The PDK used here is ASAP7 with modified .lib files: the timing, capacitance and power values were changed, while the .lef, .gds and wire RC files are unchanged. All results below are for the modified .lib, and differ from what the original PDK gives.

$ cat src/rtl/multicycle_ctrl_pkg.sv
// Shared encodings for the multicycle MIPS control FSM: opcodes, state codes and
// datapath select codes, plus the bundled control-word type driven by the FSM.
package multicycle_ctrl_pkg;

  localparam logic [5:0] OP_RTYPE = 6'b000000;
  localparam logic [5:0] OP_LW    = 6'b100011;
  localparam logic [5:0] OP_SW    = 6'b101011;
  localparam logic [5:0] OP_BEQ   = 6'b000100;
  localparam logic [5:0] OP_ADDI  = 6'b001000;
  localparam logic [5:0] OP_J     = 6'b000010;

  typedef enum logic [3:0] {
    StIdle  = 4'd0,
    StIf    = 4'd1,
    StId    = 4'd2,
    StMaddr = 4'd3,
    StMrd   = 4'd4,
    StMwb   = 4'd5,
    StMwr   = 4'd6,
    StRexe  = 4'd7,
    StRwb   = 4'd8,
    StBeq   = 4'd9,
    StJmp   = 4'd10,
    StAexe  = 4'd11,
    StAwb   = 4'd12,
    StErr   = 4'd13
  } state_e;

  localparam logic [1:0] ALU_SRC_B_REG    = 2'b00;
  localparam logic [1:0] ALU_SRC_B_FOUR   = 2'b01;
  localparam logic [1:0] ALU_SRC_B_IMM    = 2'b10;
  localparam logic [1:0] ALU_SRC_B_IMM_SH = 2'b11;

  localparam logic [1:0] ALU_OP_ADD   = 2'b00;
  localparam logic [1:0] ALU_OP_SUB   = 2'b01;
  localparam logic [1:0] ALU_OP_FUNCT = 2'b10;

  localparam logic [1:0] PC_SRC_ALU    = 2'b00;
  localparam logic [1:0] PC_SRC_ALUOUT = 2'b01;
  localparam logic [1:0] PC_SRC_JUMP   = 2'b10;

  typedef struct packed {
    logic       ir_write;
    logic       pc_write;
    logic       pc_write_cond;
    logic       i_or_d;
    logic       mem_read;
    logic       mem_write;
    logic       mem_to_reg;
    logic       reg_dst;
    logic       reg_write;
    logic       alu_src_a;
    logic [1:0] alu_src_b;
    logic [1:0] alu_op;
    logic [1:0] pc_source;
    logic       illegal;
  } ctrl_t;

  localparam ctrl_t CTRL_NONE = '0;

  function automatic logic is_mem_op(input logic [5:0] op);
    return (op == OP_LW) || (op == OP_SW);
  endfunction

endpackage

$ cat src/rtl/multicycle_ctrl.sv
// Control FSM of the multicycle MIPS datapath. Moore outputs per state, except the
// IF-stage IR/PC write strobes which are gated by the memory handshake.
module multicycle_ctrl
  import multicycle_ctrl_pkg::*;
(
  input  logic       clk,
  input  logic       rst,
  input  logic [5:0] i_opcode,
  input  logic       i_mem_ready,
  output logic       o_ir_write,
  output logic       o_pc_write,
  output logic       o_pc_write_cond,
  output logic       o_i_or_d,
  output logic       o_mem_read,
  output logic       o_mem_write,
  output logic       o_mem_to_reg,
  output logic       o_reg_dst,
  output logic       o_reg_write,
  output logic       o_alu_src_a,
  output logic [1:0] o_alu_src_b,
  output logic [1:0] o_alu_op,
  output logic [1:0] o_pc_source,
  output logic       o_illegal,
  output logic [3:0] o_state_dbg
);

  state_e r_state;
  state_e w_state_next;
  ctrl_t  w_ctrl;

  always_ff @(posedge clk or posedge rst) begin
    if (rst) begin
      r_state <= StIdle;
    end else begin
      r_state <= w_state_next;
    end
  end

  always_comb begin
    w_state_next = StIdle;
    unique case (r_state)
      StIdle:  w_state_next = StIf;
      StIf:    w_state_next = i_mem_ready ? StId : StIf;
      StId: begin
        if (is_mem_op(i_opcode))        w_state_next = StMaddr;
        else if (i_opcode == OP_RTYPE)  w_state_next = StRexe;
        else if (i_opcode == OP_BEQ)    w_state_next = StBeq;
        else if (i_opcode == OP_J)      w_state_next = StJmp;
        else if (i_opcode == OP_ADDI)   w_state_next = StAexe;
        else                            w_state_next = StErr;
      end
      StMaddr: w_state_next = (i_opcode == OP_LW) ? StMrd : StMwr;
      StMrd:   w_state_next = i_mem_ready ? StMwb : StMrd;
      StMwb:   w_state_next = StIf;
      StMwr:   w_state_next = i_mem_ready ? StIf : StMwr;
      StRexe:  w_state_next = StRwb;
      StRwb:   w_state_next = StIf;
      StBeq:   w_state_next = StIf;
      StJmp:   w_state_next = StIf;
      StAexe:  w_state_next = StAwb;
      StAwb:   w_state_next = StIf;
      StErr:   w_state_next = StErr;
      default: w_state_next = StIdle;
    endcase
  end

  always_comb begin
    w_ctrl = CTRL_NONE;
    unique case (r_state)
      StIf: begin
        // IR and PC load only on the cycle memory delivers, i.e. the exit edge.
        w_ctrl.ir_write  = i_mem_ready;
        w_ctrl.pc_write  = i_mem_ready;
        w_ctrl.mem_read  = 1'b1;
        w_ctrl.i_or_d    = 1'b0;
        w_ctrl.alu_src_a = 1'b0;
        w_ctrl.alu_src_b = ALU_SRC_B_FOUR;
        w_ctrl.alu_op    = ALU_OP_ADD;
        w_ctrl.pc_source = PC_SRC_ALU;
      end
      StId: begin
        w_ctrl.alu_src_a = 1'b0;
        w_ctrl.alu_src_b = ALU_SRC_B_IMM_SH;
        w_ctrl.alu_op    = ALU_OP_ADD;
      end
      StMaddr: begin
        w_ctrl.alu_src_a = 1'b1;
        w_ctrl.alu_src_b = ALU_SRC_B_IMM;
        w_ctrl.alu_op    = ALU_OP_ADD;
      end
      StMrd: begin
        w_ctrl.mem_read = 1'b1;
        w_ctrl.i_or_d   = 1'b1;
      end
      StMwb: begin
        w_ctrl.reg_write  = 1'b1;
        w_ctrl.mem_to_reg = 1'b1;
        w_ctrl.reg_dst    = 1'b0;
      end
      StMwr: begin
        w_ctrl.mem_write = 1'b1;
        w_ctrl.i_or_d    = 1'b1;
      end
      StRexe: begin
        w_ctrl.alu_src_a = 1'b1;
        w_ctrl.alu_src_b = ALU_SRC_B_REG;
        w_ctrl.alu_op    = ALU_OP_FUNCT;
      end
      StRwb: begin
        w_ctrl.reg_write  = 1'b1;
        w_ctrl.reg_dst    = 1'b1;
        w_ctrl.mem_to_reg = 1'b0;
      end
      StBeq: begin
        w_ctrl.alu_src_a     = 1'b1;
        w_ctrl.alu_src_b     = ALU_SRC_B_REG;
        w_ctrl.alu_op        = ALU_OP_SUB;
        w_ctrl.pc_write_cond = 1'b1;
        w_ctrl.pc_source     = PC_SRC_ALUOUT;
      end
      StJmp: begin
        w_ctrl.pc_write  = 1'b1;
        w_ctrl.pc_source = PC_SRC_JUMP;
      end
      StAexe: begin
        w_ctrl.alu_src_a = 1'b1;
        w_ctrl.alu_src_b = ALU_SRC_B_IMM;
        w_ctrl.alu_op    = ALU_OP_ADD;
      end
      StAwb: begin
        w_ctrl.reg_write  = 1'b1;
        w_ctrl.reg_dst    = 1'b0;
        w_ctrl.mem_to_reg = 1'b0;
      end
      StErr:   w_ctrl.illegal = 1'b1;
      default: w_ctrl = CTRL_NONE;
    endcase
  end

  assign o_ir_write      = w_ctrl.ir_write;
  assign o_pc_write      = w_ctrl.pc_write;
  assign o_pc_write_cond = w_ctrl.pc_write_cond;
  assign o_i_or_d        = w_ctrl.i_or_d;
  assign o_mem_read      = w_ctrl.mem_read;
  assign o_mem_write     = w_ctrl.mem_write;
  assign o_mem_to_reg    = w_ctrl.mem_to_reg;
  assign o_reg_dst       = w_ctrl.reg_dst;
  assign o_reg_write     = w_ctrl.reg_write;
  assign o_alu_src_a     = w_ctrl.alu_src_a;
  assign o_alu_src_b     = w_ctrl.alu_src_b;
  assign o_alu_op        = w_ctrl.alu_op;
  assign o_pc_source     = w_ctrl.pc_source;
  assign o_illegal       = w_ctrl.illegal;
  assign o_state_dbg     = r_state;

endmodule

$ cat config.mk
export PLATFORM = asap7
export DESIGN_NAME = multicycle_ctrl
export DESIGN_NICKNAME = d
export VERILOG_FILES = /design/src/rtl/multicycle_ctrl_pkg.sv /design/src/rtl/multicycle_ctrl.sv
export SDC_FILE = /design/constraint.sdc
export NUM_CORES = 1
export LEC_CHECK = 0
export BUFFER_PORTS_ARGS = -buffer_cell BUFx2_ASAP7_75t_R
export CELL_PAD_IN_SITES_DETAIL_PLACEMENT = 0
export CELL_PAD_IN_SITES_GLOBAL_PLACEMENT = 2
export CORE_ASPECT_RATIO = 0.9
export CORE_MARGIN = 2
export CORE_UTILIZATION = 26
export CORNER = WC
export CTS_CLUSTER_SIZE = 40
export DETAILED_ROUTE_END_ITERATION = 6
export HOLD_SLACK_MARGIN = 5.0
export PLACE_DENSITY_LB_ADDON = 0.3
export SLEW_MARGIN = 20
export SYNTH_ARGS = -nofsm -noshare
export SYNTH_HDL_FRONTEND = slang
export SYNTH_SLANG_ARGS = --single-unit
export WC_NLDM_LIB_FILES = /design/modified/asap7sc7p5t_AO_RVT_SS_nldm_211120.lib /design/modified/asap7sc7p5t_INVBUF_RVT_SS_nldm_220122.lib /design/modified/asap7sc7p5t_OA_RVT_SS_nldm_211120.lib /design/modified/asap7sc7p5t_SIMPLE_RVT_SS_nldm_211120.lib /design/modified/asap7sc7p5t_SEQ_RVT_SS_nldm_220123.lib
$ cat constraint.sdc
# times in ps, capacitances in fF
create_clock -name clk -period 637 [get_ports clk]
set_clock_uncertainty 5 [all_clocks]
set_input_delay 0 -clock clk [delete_from_list [all_inputs] [get_ports clk]]
set_output_delay 0 -clock clk [all_outputs]
set_load 1 [all_outputs]
$ cat asap7_excerpts/config.mk
# From asap7/config.mk (excerpt)
# The design's config.mk overrides what is set with ?=.
export DONT_USE_CELLS          = *x1p*_ASAP7* *xp*_ASAP7*
export DONT_USE_CELLS          += SDF* ICG*
export IO_PLACER_H             ?= M4
export IO_PLACER_V             ?= M5
export MIN_ROUTING_LAYER       ?= M2
export MIN_CLK_ROUTING_LAYER   ?= M4
export MAX_ROUTING_LAYER       ?= M7
$ cat asap7_excerpts/tech.lef
# From asap7/lef/asap7_tech_1x_201209.lef (excerpt)
LAYER M2
  TYPE ROUTING ;
  DIRECTION HORIZONTAL ;
  WIDTH 0.018 ;
  PITCH 0.045 0.036 ;
END M2
LAYER M3
  TYPE ROUTING ;
  DIRECTION VERTICAL ;
  PITCH 0.036 ;
  WIDTH 0.018 ;
END M3
LAYER M4
  TYPE ROUTING ;
  DIRECTION HORIZONTAL ;
  PITCH 0.048 ;
  WIDTH 0.024 ;
END M4
LAYER M5
  TYPE ROUTING ;
  DIRECTION VERTICAL ;
  PITCH 0.048 ;
  WIDTH 0.024 ;
END M5
LAYER M6
  TYPE ROUTING ;
  DIRECTION HORIZONTAL ;
  PITCH 0.064 ;
  WIDTH 0.032 ;
END M6
LAYER M7
  TYPE ROUTING ;
  DIRECTION VERTICAL ;
  PITCH 0.064 ;
  WIDTH 0.032 ;
  TYPE ROUTING ;
  DIRECTION VERTICAL ;
END M7
# From asap7/lef/asap7sc7p5t_28_R_1x_220121a.lef (excerpt)
SITE asap7sc7p5t
  CLASS CORE ;
  SIZE 0.054 BY 0.270 ;
END asap7sc7p5t
$ cat asap7_excerpts/setRC.tcl
# From asap7/setRC.tcl (excerpt)
# kohm/um and fF/um, for estimates until the routed wires are extracted.
set_layer_rc -layer M2 -resistance 4.62311E-02 -capacitance 1.84542E-01
set_layer_rc -layer M3 -resistance 3.63251E-02 -capacitance 1.53955E-01
set_layer_rc -layer M4 -resistance 2.03083E-02 -capacitance 1.89434E-01
set_layer_rc -layer M5 -resistance 1.93005E-02 -capacitance 1.71593E-01
set_layer_rc -layer M6 -resistance 1.18619E-02 -capacitance 1.76146E-01
set_layer_rc -layer M7 -resistance 1.25311E-02 -capacitance 1.47030E-01
set_wire_rc -signal -resistance 3.23151E-02 -capacitance 1.73323E-01
set_wire_rc -clock -resistance 5.13971E-02 -capacitance 1.44549E-01
$ cat asap7_excerpts/modified/cells.lib
/* Modified .lib (not the original ASAP7 values) */
/* Excerpt of the modified library that the flow read. Cells: for some kinds of gate, the type with
   the most total area after synthesis of the first run. Some cells of the worst setup path after
   layout of the first run are included. Some of that path's arcs have their delay table, with only
   the index points near the path's slews and loads. Where several tables fit an arc's edges, the
   slowest sets its delay; tables that set no delay on this path are left out. Further tables are
   examples, with their first few index points only. All files have the units and conditions of the
   first. Other cells, attributes and tables are omitted. */
/* /design/modified/asap7sc7p5t_AO_RVT_SS_nldm_211120.lib (modified) */
library (asap7sc7p5t_AO_RVT_SS_nldm_211120) {
  delay_model : table_lookup;
  capacitive_load_unit (1,ff);
  leakage_power_unit : "1pW";
  time_unit : "1ps";
  voltage_unit : "1V";
  input_threshold_pct_fall : 50;
  input_threshold_pct_rise : 50;
  nom_voltage : 0.63;
  output_threshold_pct_fall : 50;
  output_threshold_pct_rise : 50;
  slew_lower_threshold_pct_fall : 10;
  slew_lower_threshold_pct_rise : 10;
  slew_upper_threshold_pct_fall : 90;
  slew_upper_threshold_pct_rise : 90;
  lu_table_template (delay_template_7x7_x1) {
    variable_1 : input_net_transition;
    variable_2 : total_output_net_capacitance;
  }
  cell (AO21x1_ASAP7_75t_R) {
    area : 0.08748;
    leakage_power () {
      value : 1802.99;
    }
    pin (Y) {
      direction : output;
      function : "(A1 * A2) + (B)";
      max_capacitance : 46.08;
    }
    pin (A1) {
      direction : input;
      capacitance : 0.704873;
    }
    pin (A2) {
      direction : input;
      capacitance : 0.723705;
    }
    pin (B) {
      direction : input;
      capacitance : 0.724923;
    }
  }
  cell (AO32x1_ASAP7_75t_R) {
    area : 0.11664;
    pin (Y) {
      direction : output;
      function : "(A1 * A2 * A3) + (B1 * B2)";
      max_capacitance : 46.08;
      timing () {
        related_pin : "B1";
        timing_sense : positive_unate;
        timing_type : combinational;
        when : "(A1 * A2 * !A3 * B2)";
        cell_fall (delay_template_7x7_x1) {
          index_1 ("10, 20, 40, 80");
          index_2 ("0.72, 1.44, 2.88");
          values ( \
            "76.2893, 85.5038, 100.706", \
            "80.9681, 90.2023, 105.429", \
            "91.7957, 100.998, 116.232", \
            "111.36, 120.833, 136.282" \
          );
        }
      }
    }
    pin (A1) {
      direction : input;
      capacitance : 0.63976;
    }
    pin (A2) {
      direction : input;
      capacitance : 0.52451;
    }
    pin (A3) {
      direction : input;
      capacitance : 0.590681;
    }
    pin (B1) {
      direction : input;
      capacitance : 0.569087;
    }
    pin (B2) {
      direction : input;
      capacitance : 0.511139;
    }
  }
}
/* /design/modified/asap7sc7p5t_INVBUF_RVT_SS_nldm_220122.lib (modified) */
library (asap7sc7p5t_INVBUF_RVT_SS_nldm_211120) {
  lu_table_template (delay_template_7x7_x1) {
    variable_1 : input_net_transition;
    variable_2 : total_output_net_capacitance;
  }
  cell (BUFx2_ASAP7_75t_R) {
    area : 0.0729;
    leakage_power () {
      value : 2772.27;
    }
    pin (Y) {
      direction : output;
      function : "A";
      max_capacitance : 92.16;
      timing () {
        related_pin : "A";
        timing_sense : positive_unate;
        timing_type : combinational;
        cell_fall (delay_template_7x7_x1) {
          index_1 ("10, 20, 40");
          index_2 ("1.44, 2.88");
          values ( \
            "34.9172, 40.4295", \
            "39.2205, 44.7523", \
            "47.5871, 53.1281" \
          );
        }
      }
    }
    pin (A) {
      direction : input;
      capacitance : 0.582475;
    }
  }
  cell (INVx1_ASAP7_75t_R) {
    area : 0.04374;
    leakage_power () {
      value : 1287.03;
    }
    pin (Y) {
      direction : output;
      function : "!A";
      max_capacitance : 46.08;
      timing () {
        related_pin : "A";
        timing_sense : negative_unate;
        timing_type : combinational;
        cell_fall (delay_template_7x7_x1) {
          index_1 ("20, 40");
          index_2 ("0.72, 1.44, 2.88");
          values ( \
            "17.3177, 22.4422, 31.5363", \
            "23.3518, 30.5936, 41.5015" \
          );
        }
      }
    }
    pin (A) {
      direction : input;
      capacitance : 0.555615;
    }
  }
}
/* /design/modified/asap7sc7p5t_OA_RVT_SS_nldm_211120.lib (modified) */
library (asap7sc7p5t_OA_RVT_SS_nldm_211120) {
  lu_table_template (delay_template_7x7_x1) {
    variable_1 : input_net_transition;
    variable_2 : total_output_net_capacitance;
  }
  power_lut_template (power_template_7x7_x1) {
    variable_1 : input_transition_time;
    variable_2 : total_output_net_capacitance;
  }
  cell (OA21x2_ASAP7_75t_R) {
    area : 0.10206;
    leakage_power () {
      value : 3119.6;
    }
    pin (Y) {
      direction : output;
      function : "(A1 * B) + (A2 * B)";
      max_capacitance : 92.16;
      timing () {
        related_pin : "A1";
        timing_sense : positive_unate;
        timing_type : combinational;
        cell_rise (delay_template_7x7_x1) {
          index_1 ("5, 10, 20");
          index_2 ("1.44, 2.88");
          values ( \
            "38.9545, 46.4394", \
            "40.9296, 48.4248", \
            "45.3831, 52.8425" \
          );
        }
      }
      internal_power () {
        related_pin : "B";
        when : "(!A1 * A2)";
        rise_power (power_template_7x7_x1) {
          index_1 ("5, 10, 20");
          index_2 ("1.44, 2.88, 5.76");
          values ( \
            "0.162432, 0.169567, 0.176215", \
            "0.160159, 0.167043, 0.173806", \
            "0.156321, 0.162554, 0.169308" \
          );
        }
      }
    }
    pin (A1) {
      direction : input;
      capacitance : 0.574566;
    }
    pin (A2) {
      direction : input;
      capacitance : 0.608075;
    }
    pin (B) {
      direction : input;
      capacitance : 0.595401;
    }
  }
}
/* /design/modified/asap7sc7p5t_SIMPLE_RVT_SS_nldm_211120.lib (modified) */
library (asap7sc7p5t_SIMPLE_RVT_SS_nldm_211120) {
  lu_table_template (delay_template_7x7_x1) {
    variable_1 : input_net_transition;
    variable_2 : total_output_net_capacitance;
  }
  power_lut_template (power_template_7x7_x1) {
    variable_1 : input_transition_time;
    variable_2 : total_output_net_capacitance;
  }
  cell (AND2x2_ASAP7_75t_R) {
    area : 0.08748;
    leakage_power () {
      value : 3749.04;
    }
    pin (Y) {
      direction : output;
      function : "(A * B)";
      max_capacitance : 92.16;
      timing () {
        related_pin : "A";
        timing_sense : positive_unate;
        timing_type : combinational;
        cell_rise (delay_template_7x7_x1) {
          index_1 ("5, 10");
          index_2 ("1.44, 2.88");
          values ( \
            "35.1312, 42.1754", \
            "36.9015, 43.9423" \
          );
        }
      }
      internal_power () {
        related_pin : "B";
        rise_power (power_template_7x7_x1) {
          index_1 ("5, 10, 20");
          index_2 ("1.44, 2.88, 5.76");
          values ( \
            "0.15551, 0.162286, 0.168304", \
            "0.153608, 0.159935, 0.166117", \
            "0.149631, 0.155491, 0.161328" \
          );
        }
      }
    }
    pin (A) {
      direction : input;
      capacitance : 0.460921;
    }
    pin (B) {
      direction : input;
      capacitance : 0.5051;
    }
  }
  cell (NAND2x1_ASAP7_75t_R) {
    area : 0.08748;
    leakage_power () {
      value : 1733.83;
    }
    pin (Y) {
      direction : output;
      function : "(!A) + (!B)";
      max_capacitance : 46.08;
      timing () {
        related_pin : "A";
        timing_sense : negative_unate;
        timing_type : combinational;
        cell_rise (delay_template_7x7_x1) {
          index_1 ("80, 160");
          index_2 ("1.44, 2.88");
          values ( \
            "41.8189, 53.5071", \
            "56.9063, 72.7996" \
          );
        }
      }
    }
    pin (A) {
      direction : input;
      capacitance : 1.06363;
    }
    pin (B) {
      direction : input;
      capacitance : 1.06311;
    }
  }
  cell (NOR2x1_ASAP7_75t_R) {
    area : 0.08748;
    leakage_power () {
      value : 1880.02;
    }
    pin (Y) {
      direction : output;
      function : "(!A * !B)";
      max_capacitance : 46.08;
      timing () {
        related_pin : "A";
        timing_sense : negative_unate;
        timing_type : combinational;
        cell_rise (delay_template_7x7_x1) {
          index_1 ("5, 10, 20");
          index_2 ("0.72, 1.44, 2.88");
          values ( \
            "20.3593, 27.1484, 40.5785", \
            "22.7421, 29.5816, 43.0669", \
            "26.8672, 33.7578, 47.3252" \
          );
        }
      }
    }
    pin (A) {
      direction : input;
      capacitance : 1.05303;
    }
    pin (B) {
      direction : input;
      capacitance : 1.07033;
    }
  }
  cell (OR2x2_ASAP7_75t_R) {
    area : 0.08748;
    leakage_power () {
      value : 4293.43;
    }
    pin (Y) {
      direction : output;
      function : "(A) + (B)";
      max_capacitance : 92.16;
      timing () {
        related_pin : "B";
        timing_sense : positive_unate;
        timing_type : combinational;
        cell_rise (delay_template_7x7_x1) {
          index_1 ("40, 80");
          index_2 ("1.44, 2.88");
          values ( \
            "67.3543, 76.822", \
            "86.0977, 95.9696" \
          );
        }
      }
    }
    pin (A) {
      direction : input;
      capacitance : 0.487225;
    }
    pin (B) {
      direction : input;
      capacitance : 0.501426;
    }
  }
  cell (TIEHIx1_ASAP7_75t_R) {
    area : 0.04374;
    leakage_power () {
      value : 1.42194;
    }
    pin (H) {
      direction : output;
      function : "1";
    }
  }
  cell (XNOR2x1_ASAP7_75t_R) {
    area : 0.17496;
    leakage_power () {
      value : 3921.88;
    }
    pin (Y) {
      direction : output;
      function : "(A * B) + (!A * !B)";
      max_capacitance : 46.08;
      timing () {
        related_pin : "A";
        timing_sense : positive_unate;
        timing_type : combinational;
        when : "B";
        cell_rise (delay_template_7x7_x1) {
          index_1 ("5, 10");
          index_2 ("0.72, 1.44, 2.88");
          values ( \
            "44.1451, 49.4642, 58.1827", \
            "46.3891, 51.5847, 60.6225" \
          );
        }
      }
    }
    pin (A) {
      direction : input;
      capacitance : 1.44882;
    }
    pin (B) {
      direction : input;
      capacitance : 1.458;
    }
  }
}
/* /design/modified/asap7sc7p5t_SEQ_RVT_SS_nldm_220123.lib (modified) */
library (asap7sc7p5t_SEQ_RVT_SS_nldm_220123) {
  lu_table_template (delay_template_7x7) {
    variable_1 : input_net_transition;
    variable_2 : total_output_net_capacitance;
  }
  power_lut_template (passive_power_template_7x1) {
    variable_1 : input_transition_time;
  }
  cell (DFFASRHQNx1_ASAP7_75t_R) {
    area : 0.37908;
    leakage_power () {
      value : 4324.74;
    }
    pin (QN) {
      direction : output;
      function : "IQN";
      max_capacitance : 46.08;
      timing () {
        related_pin : "CLK";
        timing_sense : non_unate;
        timing_type : rising_edge;
        cell_fall (delay_template_7x7) {
          index_1 ("5, 10, 20");
          index_2 ("2.88, 5.76, 11.52");
          values ( \
            "180.776, 216.533, 273.371", \
            "184.005, 219.738, 276.639", \
            "190.413, 226.162, 283.028" \
          );
        }
      }
    }
    pin (CLK) {
      direction : input;
      capacitance : 0.429642;
      internal_power () {
        when : "(!D * !RESETN * !SETN * !QN)";
        rise_power (passive_power_template_7x1) {
          index_1 ("5, 10, 20");
          values ( \
            "0.229249, 0.227552, 0.224862" \
          );
        }
      }
    }
    pin (D) {
      direction : input;
      capacitance : 0.522533;
    }
    pin (RESETN) {
      direction : input;
      capacitance : 0.696985;
    }
    pin (SETN) {
      direction : input;
      capacitance : 1.01615;
    }
    ff (IQN,IQNN) {
      clear : "!SETN";
      clocked_on : "CLK";
      next_state : "!D";
      preset : "!RESETN";
    }
  }
}
(results with the modified .lib)
[Word-level counts from Yosys, hierarchy flattened]
Index checks and enable logic that the tools add are counted.
Word-level totals
  bits in registers: 4
  latch bits: 0
  memory bits (writable): 0
  bits in read-only memories: 0
  logic and storage cells: 46
  memories: 0
Cells by class
  add/subtract/negate cells: 0
  multiply operators: 0
  divide/modulo/power cells: 0
  $lt $le $gt $ge: 0
  equal/unequal tests: 18
  shifts and indexed selects: 0
  mux-type cells: 20
  bitwise gates (word level): 0
  reduce and logical (&&, ||, !) cells: 7
Operators with widths (number)
  4-bit case mux with 9 select lines: 1
  5-bit case mux with 5 select lines: 1
  4-bit == test, second input constant: 6
  4-bit by 3-bit == test with 1-bit output, second input constant: 4
  6-bit == test, second input constant: 2
  3-bit two-way mux: 4
  3-bit case mux with 3 select lines: 1
  4-bit by 2-bit == test with 1-bit output, second input constant: 2
  4-bit two-way mux: 2
  1-bit two-way mux: 7
  6-bit by 2-bit == test with 1-bit output, second input constant: 1
  6-bit by 3-bit == test with 1-bit output, second input constant: 1
  6-bit by 4-bit == test with 1-bit output, second input constant: 1
  6-bit logical NOT: 1
  2-bit OR reduction: 3
  6-bit OR reduction: 1
  4-bit by 1-bit == test with 1-bit output, second input constant: 1
  4-bit logical NOT: 1
  2-bit two-way mux: 2
  2-bit case mux with 2 select lines: 1
  1-bit case mux with 2 select lines: 1
  1-bit logical OR: 1

[Depth between registers and ports, before layout]
Gate-level depths: netlist of the first run.
  word-level depth: 7
  depth in mapped cells: 5

[Worst setup path before layout of the first run]
OpenSTA, ideal clock, no wires.
  path kind: register to register
  start point: reg r_state[2] (netlist: o_state_dbg[2])
  end point: reg r_state[1] (netlist: o_state_dbg[1])
  data arrival time: 476.8 ps
  required time: 562.4 ps
  path slack: 85.6 ps
  cell stages (with the launch flop): 5
  clock period less this slack: 551.4 ps
  cells stage by stage: DFFASRHQNx1 > INVx1 > AND4x1 > AO21x1 > AO221x1
Between the ends
  cells in the longest elaborated chain, start to end: 3
  elaborated cells on any way between the ends: 16
  classes of those cells: 13 x eq/ne; 1 x mux; 2 x reduce/logical
Ends and longest elaborated chain
  from (decl): line multicycle_ctrl.sv:27  | state_e r_state;
  from (signal assigned): line multicycle_ctrl.sv:33  | r_state <= StIdle;
  from (signal assigned): line multicycle_ctrl.sv:35  | r_state <= w_state_next;
  4-bit == test (tied with other cells): line multicycle_ctrl.sv:41  | unique case (r_state)
  6-bit OR reduction (no source line)
  4-bit case mux with 9 select lines *: line multicycle_ctrl.sv:41
  via w_state_next[1]: line multicycle_ctrl.sv:28  | state_e w_state_next;
Mark *: on every way through the listed nets, which the timed path passes. The rest lies on a longest branch.

[Worst setup path in the final report of the first run]
  start point: reg r_state[0] (netlist: o_state_dbg[0])
  end point: out o_mem_read
Between the ends
  cells in the longest elaborated chain, start to end: 3
  elaborated cells on any way between the ends: 4
  classes of those cells: 2 x eq/ne; 1 x mux; 1 x reduce/logical
Ends and longest elaborated chain
  4-bit by 3-bit == test with 1-bit output or 4-bit by 1-bit == test with 1-bit output (tied branches): line multicycle_ctrl.sv:69  | unique case (r_state)
  2-bit OR reduction (no source line) *
  1-bit two-way mux *: line multicycle_ctrl.sv:69
  to (decl): line multicycle_ctrl.sv:14  | output logic o_mem_read,
Every way passes the cells marked *; elsewhere a longest branch is shown, timed or not.

[The excerpt's cells in the synthesized netlist of the first run]
Cells by type
  DFFASRHQNx1: number 4, area 1.516 um2
  AND2x2: number 11, area 0.962 um2
  OA21x2: number 5, area 0.510 um2
  AO21x1: number 4, area 0.350 um2
  INVx1: number 8, area 0.350 um2
  OR2x2: number 4, area 0.350 um2
  BUFx2: number 4, area 0.292 um2
  NAND2x1: number 2, area 0.175 um2
  XNOR2x1: number 1, area 0.175 um2
  AO32x1: number 1, area 0.117 um2
  NOR2x1: number 1, area 0.087 um2
  TIEHIx1: number 1, area 0.044 um2
  types not in the excerpt (14): number 32, area 3.295 um2
  total: number 78, area 8.223 um2

[Cell delays on the worst setup path of the routed design of the first run]
With extracted wires. A load is pins plus wire; the timer also models wire resistance, so a delay can differ from the table's value at that load.
Start of the path
  path kind: register to output
  launch clock arrival: 62.5 ps
Arcs
  DFFASRHQNx1: arc CLK -> QN, edge in and out rise -> fall, input wire delay 0.0 ps, input slew 18.2 ps, fanout 7, load capacitance 5.81 fF, arc delay 225.2 ps
  NAND2x1: arc A -> Y, edge in and out fall -> rise, input wire delay 0.9 ps, input slew 154.8 ps, fanout 2, load capacitance 1.44 fF, arc delay 55.9 ps
  OR2x2: arc B -> Y, edge in and out rise -> rise, input wire delay 0.0 ps, input slew 61.0 ps, fanout 2, load capacitance 1.28 fF, arc delay 76.1 ps
  INVx1: arc A -> Y, edge in and out rise -> fall, input wire delay 0.1 ps, input slew 34.3 ps, fanout 3, load capacitance 1.93 fF, arc delay 31.7 ps
  AO32x1: arc B1 -> Y, edge in and out fall -> fall, input wire delay 0.1 ps, input slew 36.0 ps, fanout 1, load capacitance 0.62 fF, arc delay 88.3 ps
  BUFx2: arc A -> Y, edge in and out fall -> fall, input wire delay 0.0 ps, input slew 31.5 ps, fanout 1, load capacitance 1.31 fF, arc delay 43.5 ps
At the end point
  data arrival time: 584.5 ps
  required time: 632.0 ps
  path slack: 47.5 ps

(results with the modified .lib)
==> metrics.txt, run 1 <==
vias per cell=between 5 and 6; Post-Syn Area per Cell=between 0.1 and 0.15 µm²; Comb pwr share=0.780; # IOs=30; synth cell count leaders=11 x AND2x2, 8 x INVx1, 6 x AND3x1, 5 x OA21x2; area of the multi-input gates=between 5 and 6 µm²; vias=around 870; CTS tree=built; Total GRT Usage=0.0324; DR pass1 iterations=2; Detail Route Antenna Nets=0; hpwl dp=198 µm; share of layout cells above drive strength 1=0.570; synthesized cell area=roughly 8.2 µm²; drt drc=0; routed length on M4=between 10 and 15 µm; sequential power share=0.148; Hold WC Path Type=input pin to asynchronous set/reset pin; root cell of the clock tree=BUFx2; clock buffer depth=2; antenna diode count=0; main area contributors after synthesis=DFFASRHQNx1 18%, AND2x2 12%, AND3x1 6.4%, OA21x2 6.2%, AND4x1 5.0%; first-pass GRT wire length=around 400 µm; maxcap violations=0; gpl congestion=~0.46; CTS H-tree lvls=1; Sw Pwr=roughly 0.000036 W; R2R cell count=4; Placed Cells=145; Critical R2R Launch=o_state_dbg[0]; clk sinks=4; setup repair after global routing missed its margin=false; total area of sequential cells=1.52 µm²; Final Slew Violations=0; # fillers=182; GRT overflow=0; total CTS buffers=3; Tmin final=between 500 and 600 ps; outcome=finished, final reports clean; WL M2=~80 µm; Internal=0.0000501 W; Synth async-reset ratio=1.00; vias in the first global route=~860; worst endpoint required time=about 630 ps; worst vdd ir=around 3.4 mV; Clk network pwr share=0.072; die height=9.34 µm; Area Growth Syn to Fin=44.0%; Worst Path Arrival=slightly below 600 ps; Primary FF master, synth=DFFASRHQNx1; Starting Density=0.275; row count=19; Yosys top cell area share=0.184; switching share of total power=0.414; initial DRC count=50; CORE AREA=around 30 µm²; Crit Path Category=register to output pin; area of the die=just over 90 µm²; register area share after synthesis=0.184; drt wl/cell=around 1.6 µm; top-count cell post-synth=AND2x2; Final Setup Violations=0; highest clock rate=between 1500 and 2000 MHz; M3 routed WL=roughly 120 µm; nets=125; post-route insts no fill=between 150 and 200; post-CTS setup buffer count=0; max reg flops=4; Synth cell types=26; Yosys reg bits=4; Setup crit start kind=register; Fin Setup TNS=0 ps; Leakage=221 nW; Tot Pwr=0.0000858 W; Synth area leader=DFFASRHQNx1; max incr delay on CP=roughly 230 ps; crit path capture type=output pin; post-CTS sizing=0; Ys Warns=1; Critical R2R Capture=o_state_dbg[1]; worst slew pin tran=roughly 180 ps; R2R Setup Slk=~74 ps; largest net degree at the start of global routing=19; Max-slew headroom=0.434; Critical Path Fanout Max=7; CTS clk-pin slew, worst paths=approximately 18 ps; Crit-path slowest cell=DFFASRHQNx1; Final Hold Fails=0; PwrDens=7250 nW/µm²; Cell Chain, Critical Path=NAND2x1, OR2x2, INVx1, AO32x1, BUFx2; worst-skew pair later-pin latency=roughly 63 ps; Die Wd=9.93 µm; final WL=approximately 240 µm; post-synthesis cell count=78; period utilization=0.926; PortBufs=29
==> kinds of logic (layout without fill, tap and decap cells) <==
group	Yosys count	after routing	synth area share
buf+inv	17	50	0.124
other cells	1	4	0.00532
xor+xnor	1	1	0.0213
compound gates	17	17	0.232
flops	4	4	0.184
simple gates	38	38	0.433
==> critical path: cells and delay by family, from the launching register on <==
family	cells	cell delay [ps]
compound gates	1	88
simple gates	2	132
buf+inv	2	75
flops	1	225
==> final cells by class <==
class / instances / area share
inverters: 10 / 0.0394
multi-input cells: 56 / 0.477
repair buffers: 37 / 0.229
clock buffers: 3 / 0.0185
tie cells: 4 / 0.0148
flip-flops and latches: 4 / 0.128
well taps: 38 / 0.0936
==> worst max-delay path by stage <==
stage | startpoint | to | slack (ps) | cells after the start
after floorplan | o_state_dbg[2] | o_state_dbg[1] | 86 | 4
after global placement | o_state_dbg[0] | o_state_dbg[1] | 81 | 4
after detailed placement | o_state_dbg[0] | o_state_dbg[1] | 74 | 4
after CTS | o_state_dbg[0] | o_pc_write | 45 | 5
after global routing | o_state_dbg[0] | o_pc_write | 24 | 5
final | o_state_dbg[0] | o_mem_read | 47 | 5
==> per-stage QoR <==
step / hold slack [ps] / setup WS (ps) / util / cell area [µm²]
2_1_floorplan: -41.9 / 85.6 / - / 8.35
3_3_place_gp: -4.33 / 81.1 / 0.379 / 11.3
3_5_place_dp: -3.12 / 73.7 / 0.379 / 11.3
4_1_cts: 13.6 / 44.8 / 0.396 / 11.8
5_1_grt: 15.8 / 24.2 / 0.396 / 11.8
6_report: 13.6 / 47.5 / 0.396 / 11.8
==> cells in the final DEF (no fill, tap or decap), drive strengths merged <==
cell type  instances
XNOR2              1
OA222              1
OR5                1
AND2              11
AND5               1
OR3                4
AO21               4
NOR2               1
NAND2              2
AO221              2
OR4                3
DFFASRHQN          4
AND4               4
OA21               5
NAND3              1
AND3               6
OAI21              1
OR2                4
TIEHI              4
BUF               40
OA211              2
AOI21              1
AO32               1
INV               10
==> power groups by stage <==
stage               clock network [W]   logic, W  registers [W]
CTS                        0.00000615  0.0000681      0.0000127
global route               0.00000658  0.0000709      0.0000129
detailed placement                  0  0.0000677      0.0000128
global placement                    0  0.0000681      0.0000127
finish                     0.00000617  0.0000670      0.0000127
floorplan                           0  0.0000513      0.0000117
==> repair_timing <==
action	CTS	global route
setup endpoints to repair	0	0
hold buffers	4	0
endpoints found under the hold margin	5	0
==> per-layer routing <==
metal	GRT usage	up-vias	share of wire
M1	-	341	-
M2	0.0573	444	0.34
M3	0.0698	56	0.50
M4	0.0117	31	0.055
M5	0.0187	0	0.097
M6	0	0	0
M7	0	-	0
Note: power is estimated with default switching activity, not from simulation.
==> run 2, diff against run 1 <==
--- a/config.mk
+++ b/config.mk
@@ -14,8 +14,10 @@
 export CORNER = WC
 export CTS_CLUSTER_SIZE = 40
 export DETAILED_ROUTE_END_ITERATION = 6
+export GPL_TIMING_DRIVEN = 0
 export HOLD_SLACK_MARGIN = 5.0
 export PLACE_DENSITY_LB_ADDON = 0.3
+export REMOVE_ABC_BUFFERS = 1
 export SLEW_MARGIN = 20
 export SYNTH_ARGS = -nofsm -noshare
 export SYNTH_HDL_FRONTEND = slang
(results with the modified .lib)
==> metrics.txt, run 2 (synthesized netlist as in run 1, its figures left out) <==
Die Wd=9.93 µm (unchanged); R2R cell count=4 (unchanged); design area=12.2 µm² (+2.7%); maxcap violations=0 (unchanged); period utilization=0.961 (+0.0354); drt wl/cell=1.49 µm (-5.0%); Critical Path Fanout Max=9 (+2); crit path capture type=register; die height=9.34 µm (unchanged); hpwl dp=196 µm (-1.2%); gpl congestion=0.501 (+8.1%); vias per cell=5.51 (-4.0%); PortBufs=29 (unchanged); largest net degree at the start of global routing=10 (-9); Final Slew Violations=0 (unchanged); Clk network pwr share=0.068 (-0.004); root cell of the clock tree=BUFx2; # fillers=154 (-15%); DR pass1 iterations=2 (unchanged); clk sinks=4 (unchanged); CTS tree=built; switching share of total power=0.405 (-0.00922); total CTS buffers=3 (unchanged); R2R Setup Slk=25 ps (-49 ps); worst-skew pair later-pin latency=63 ps (about the same); highest clock rate=1630 MHz (-3.7%); initial DRC count=40 (-20%); drt drc=0 (unchanged); Max-slew headroom=0.330 (-0.103); CORE AREA=29.9 µm² (unchanged); first-pass GRT wire length=375 µm (-6.0%); final WL=232 µm (-2.5%); Hold WC Path Type=input pin to asynchronous set/reset pin; Tmin final=612 ps (+22.6 ps); Area Growth Syn to Fin=47.9%; CTS clk-pin slew, worst paths=19 ps (about the same); Internal=0.0000527 W (+5.2%); Final Setup Violations=0 (unchanged); vias=859 (-1.5%); sequential power share=0.157 (+0.009); setup repair after global routing missed its margin=false; GRT overflow=0 (unchanged); area of the die=92.7 µm² (unchanged); # IOs=30 (unchanged); CTS H-tree lvls=1 (unchanged); Final Hold Fails=0 (unchanged); nets=129 (+3.2%); clock buffer depth=2 (unchanged); worst endpoint required time=636 ps (+4 ps); antenna diode count=0 (unchanged); Util after Layout=0.406 (+0.0107); Comb pwr share=0.775 (-0.005); Tot Pwr=0.0000889 W (+3.6%); PwrDens=7310 nW/µm² (+0.85%); Crit Path Category=register to register; Worst Path Arrival=612 ps (+27 ps); post-route insts no fill=156 (+2.6%); Detail Route Antenna Nets=0 (unchanged); vias in the first global route=831 (-3.1%); max reg flops=4 (unchanged); worst slew pin tran=214 ps (+33.0 ps); outcome=finished, final reports clean; commonest cells after routing, fill and taps aside=41 x BUFx2, 11 x AND2x2, 8 x INVx1, 6 x AND3x1, 5 x OA21x2; worst vdd ir=4.15 mV (+23%); Placed Cells=147 (+1.4%); Leakage=230 nW (+3.8%); Placed Area=11.5 µm² (+1.4%); Starting Density=0.275 (unchanged); share of layout cells above drive strength 1=0.585 (+0.0146); row count=19 (unchanged); Total GRT Usage=0.0307 (-0.00173); most common cell after layout, fill and taps aside=BUFx2; Critical R2R Capture=o_state_dbg[1]; Sw Pwr=0.0000360 W (+1.3%); Setup crit start kind=register; Critical R2R Launch=o_state_dbg[1]
## run 2: cell types whose count changed in the layout (fill, tap and decap cells not counted)
cell,before,now
BUFx2,39,41
BUFx3,1,3
## run 2: metal layers
layer	global-route usage	wire, µm
M7	0	0
M6	0	0
M5	0.0178	21
M4	0.0191	19
M3	0.0572	108
M2	0.0573	83
## run 2: how the worst max path moves through the flow
stage                         from              to  slack, ps  depth (start not counted)
global route        o_state_dbg[1]      o_pc_write          5                          5
CTS                 o_state_dbg[0]      o_mem_read         18                          5
floorplan           o_state_dbg[2]  o_state_dbg[1]         -6                          4
detailed placement  o_state_dbg[1]  o_state_dbg[2]         17                          4
finish              o_state_dbg[1]  o_state_dbg[1]         25                          4
global placement    o_state_dbg[2]  o_state_dbg[1]        -56                          4
## run 2: area by class of cell
cell class              instances  area, µm²  area share
inverters                      10      0.467      0.0384
multi-input cells              56       5.64       0.464
clock buffers                   3      0.219      0.0180
tie cells                       4      0.175      0.0144
flip-flops and latches          4       1.52       0.125
well taps                      38       1.11      0.0911
repair buffers                 41       3.03       0.249
## run 2: critical path, stage by stage, from the launching register on
cell and delay [ps]:
DFFASRHQNx1 236, INVx2 87, AND2x2 74, AND5x1 82, AO221x1 69
## run 2: what timing repair did
action | in CTS | in global routing
hold endpoints to repair | 5 | 0
gates resized for setup | 0 | 0
hold buffers | 4 | 0
setup buffers | 0 | 2
setup endpoints to repair | 0 | 2
## run 2: stage by stage
step / setup TNS [ps] / hold WS, ps / setup WS, ps
finish: 0 / 13.3 / 24.9
global route: 0 / 12.4 / 5.42
CTS: 0 / 12.2 / 18.1
detailed placement: 0 / -5.51 / 17.3
global placement: -130 / -6.32 / -55.8
floorplan: -6.26 / -41.9 / -6.26
## run 2: power by group through the flow
| stage | sequential (W) | clock [W] | combinational [W] |
|---|---|---|---|
| floorplan | 0.0000186 | 0 | 0.0000411 |
| finish | 0.0000140 | 0.00000602 | 0.0000689 |
| detailed placement | 0.0000159 | 0 | 0.0000662 |
| global placement | 0.0000205 | 0 | 0.0000593 |
| global route | 0.0000142 | 0.00000650 | 0.0000729 |
| CTS | 0.0000159 | 0.00000612 | 0.0000666 |
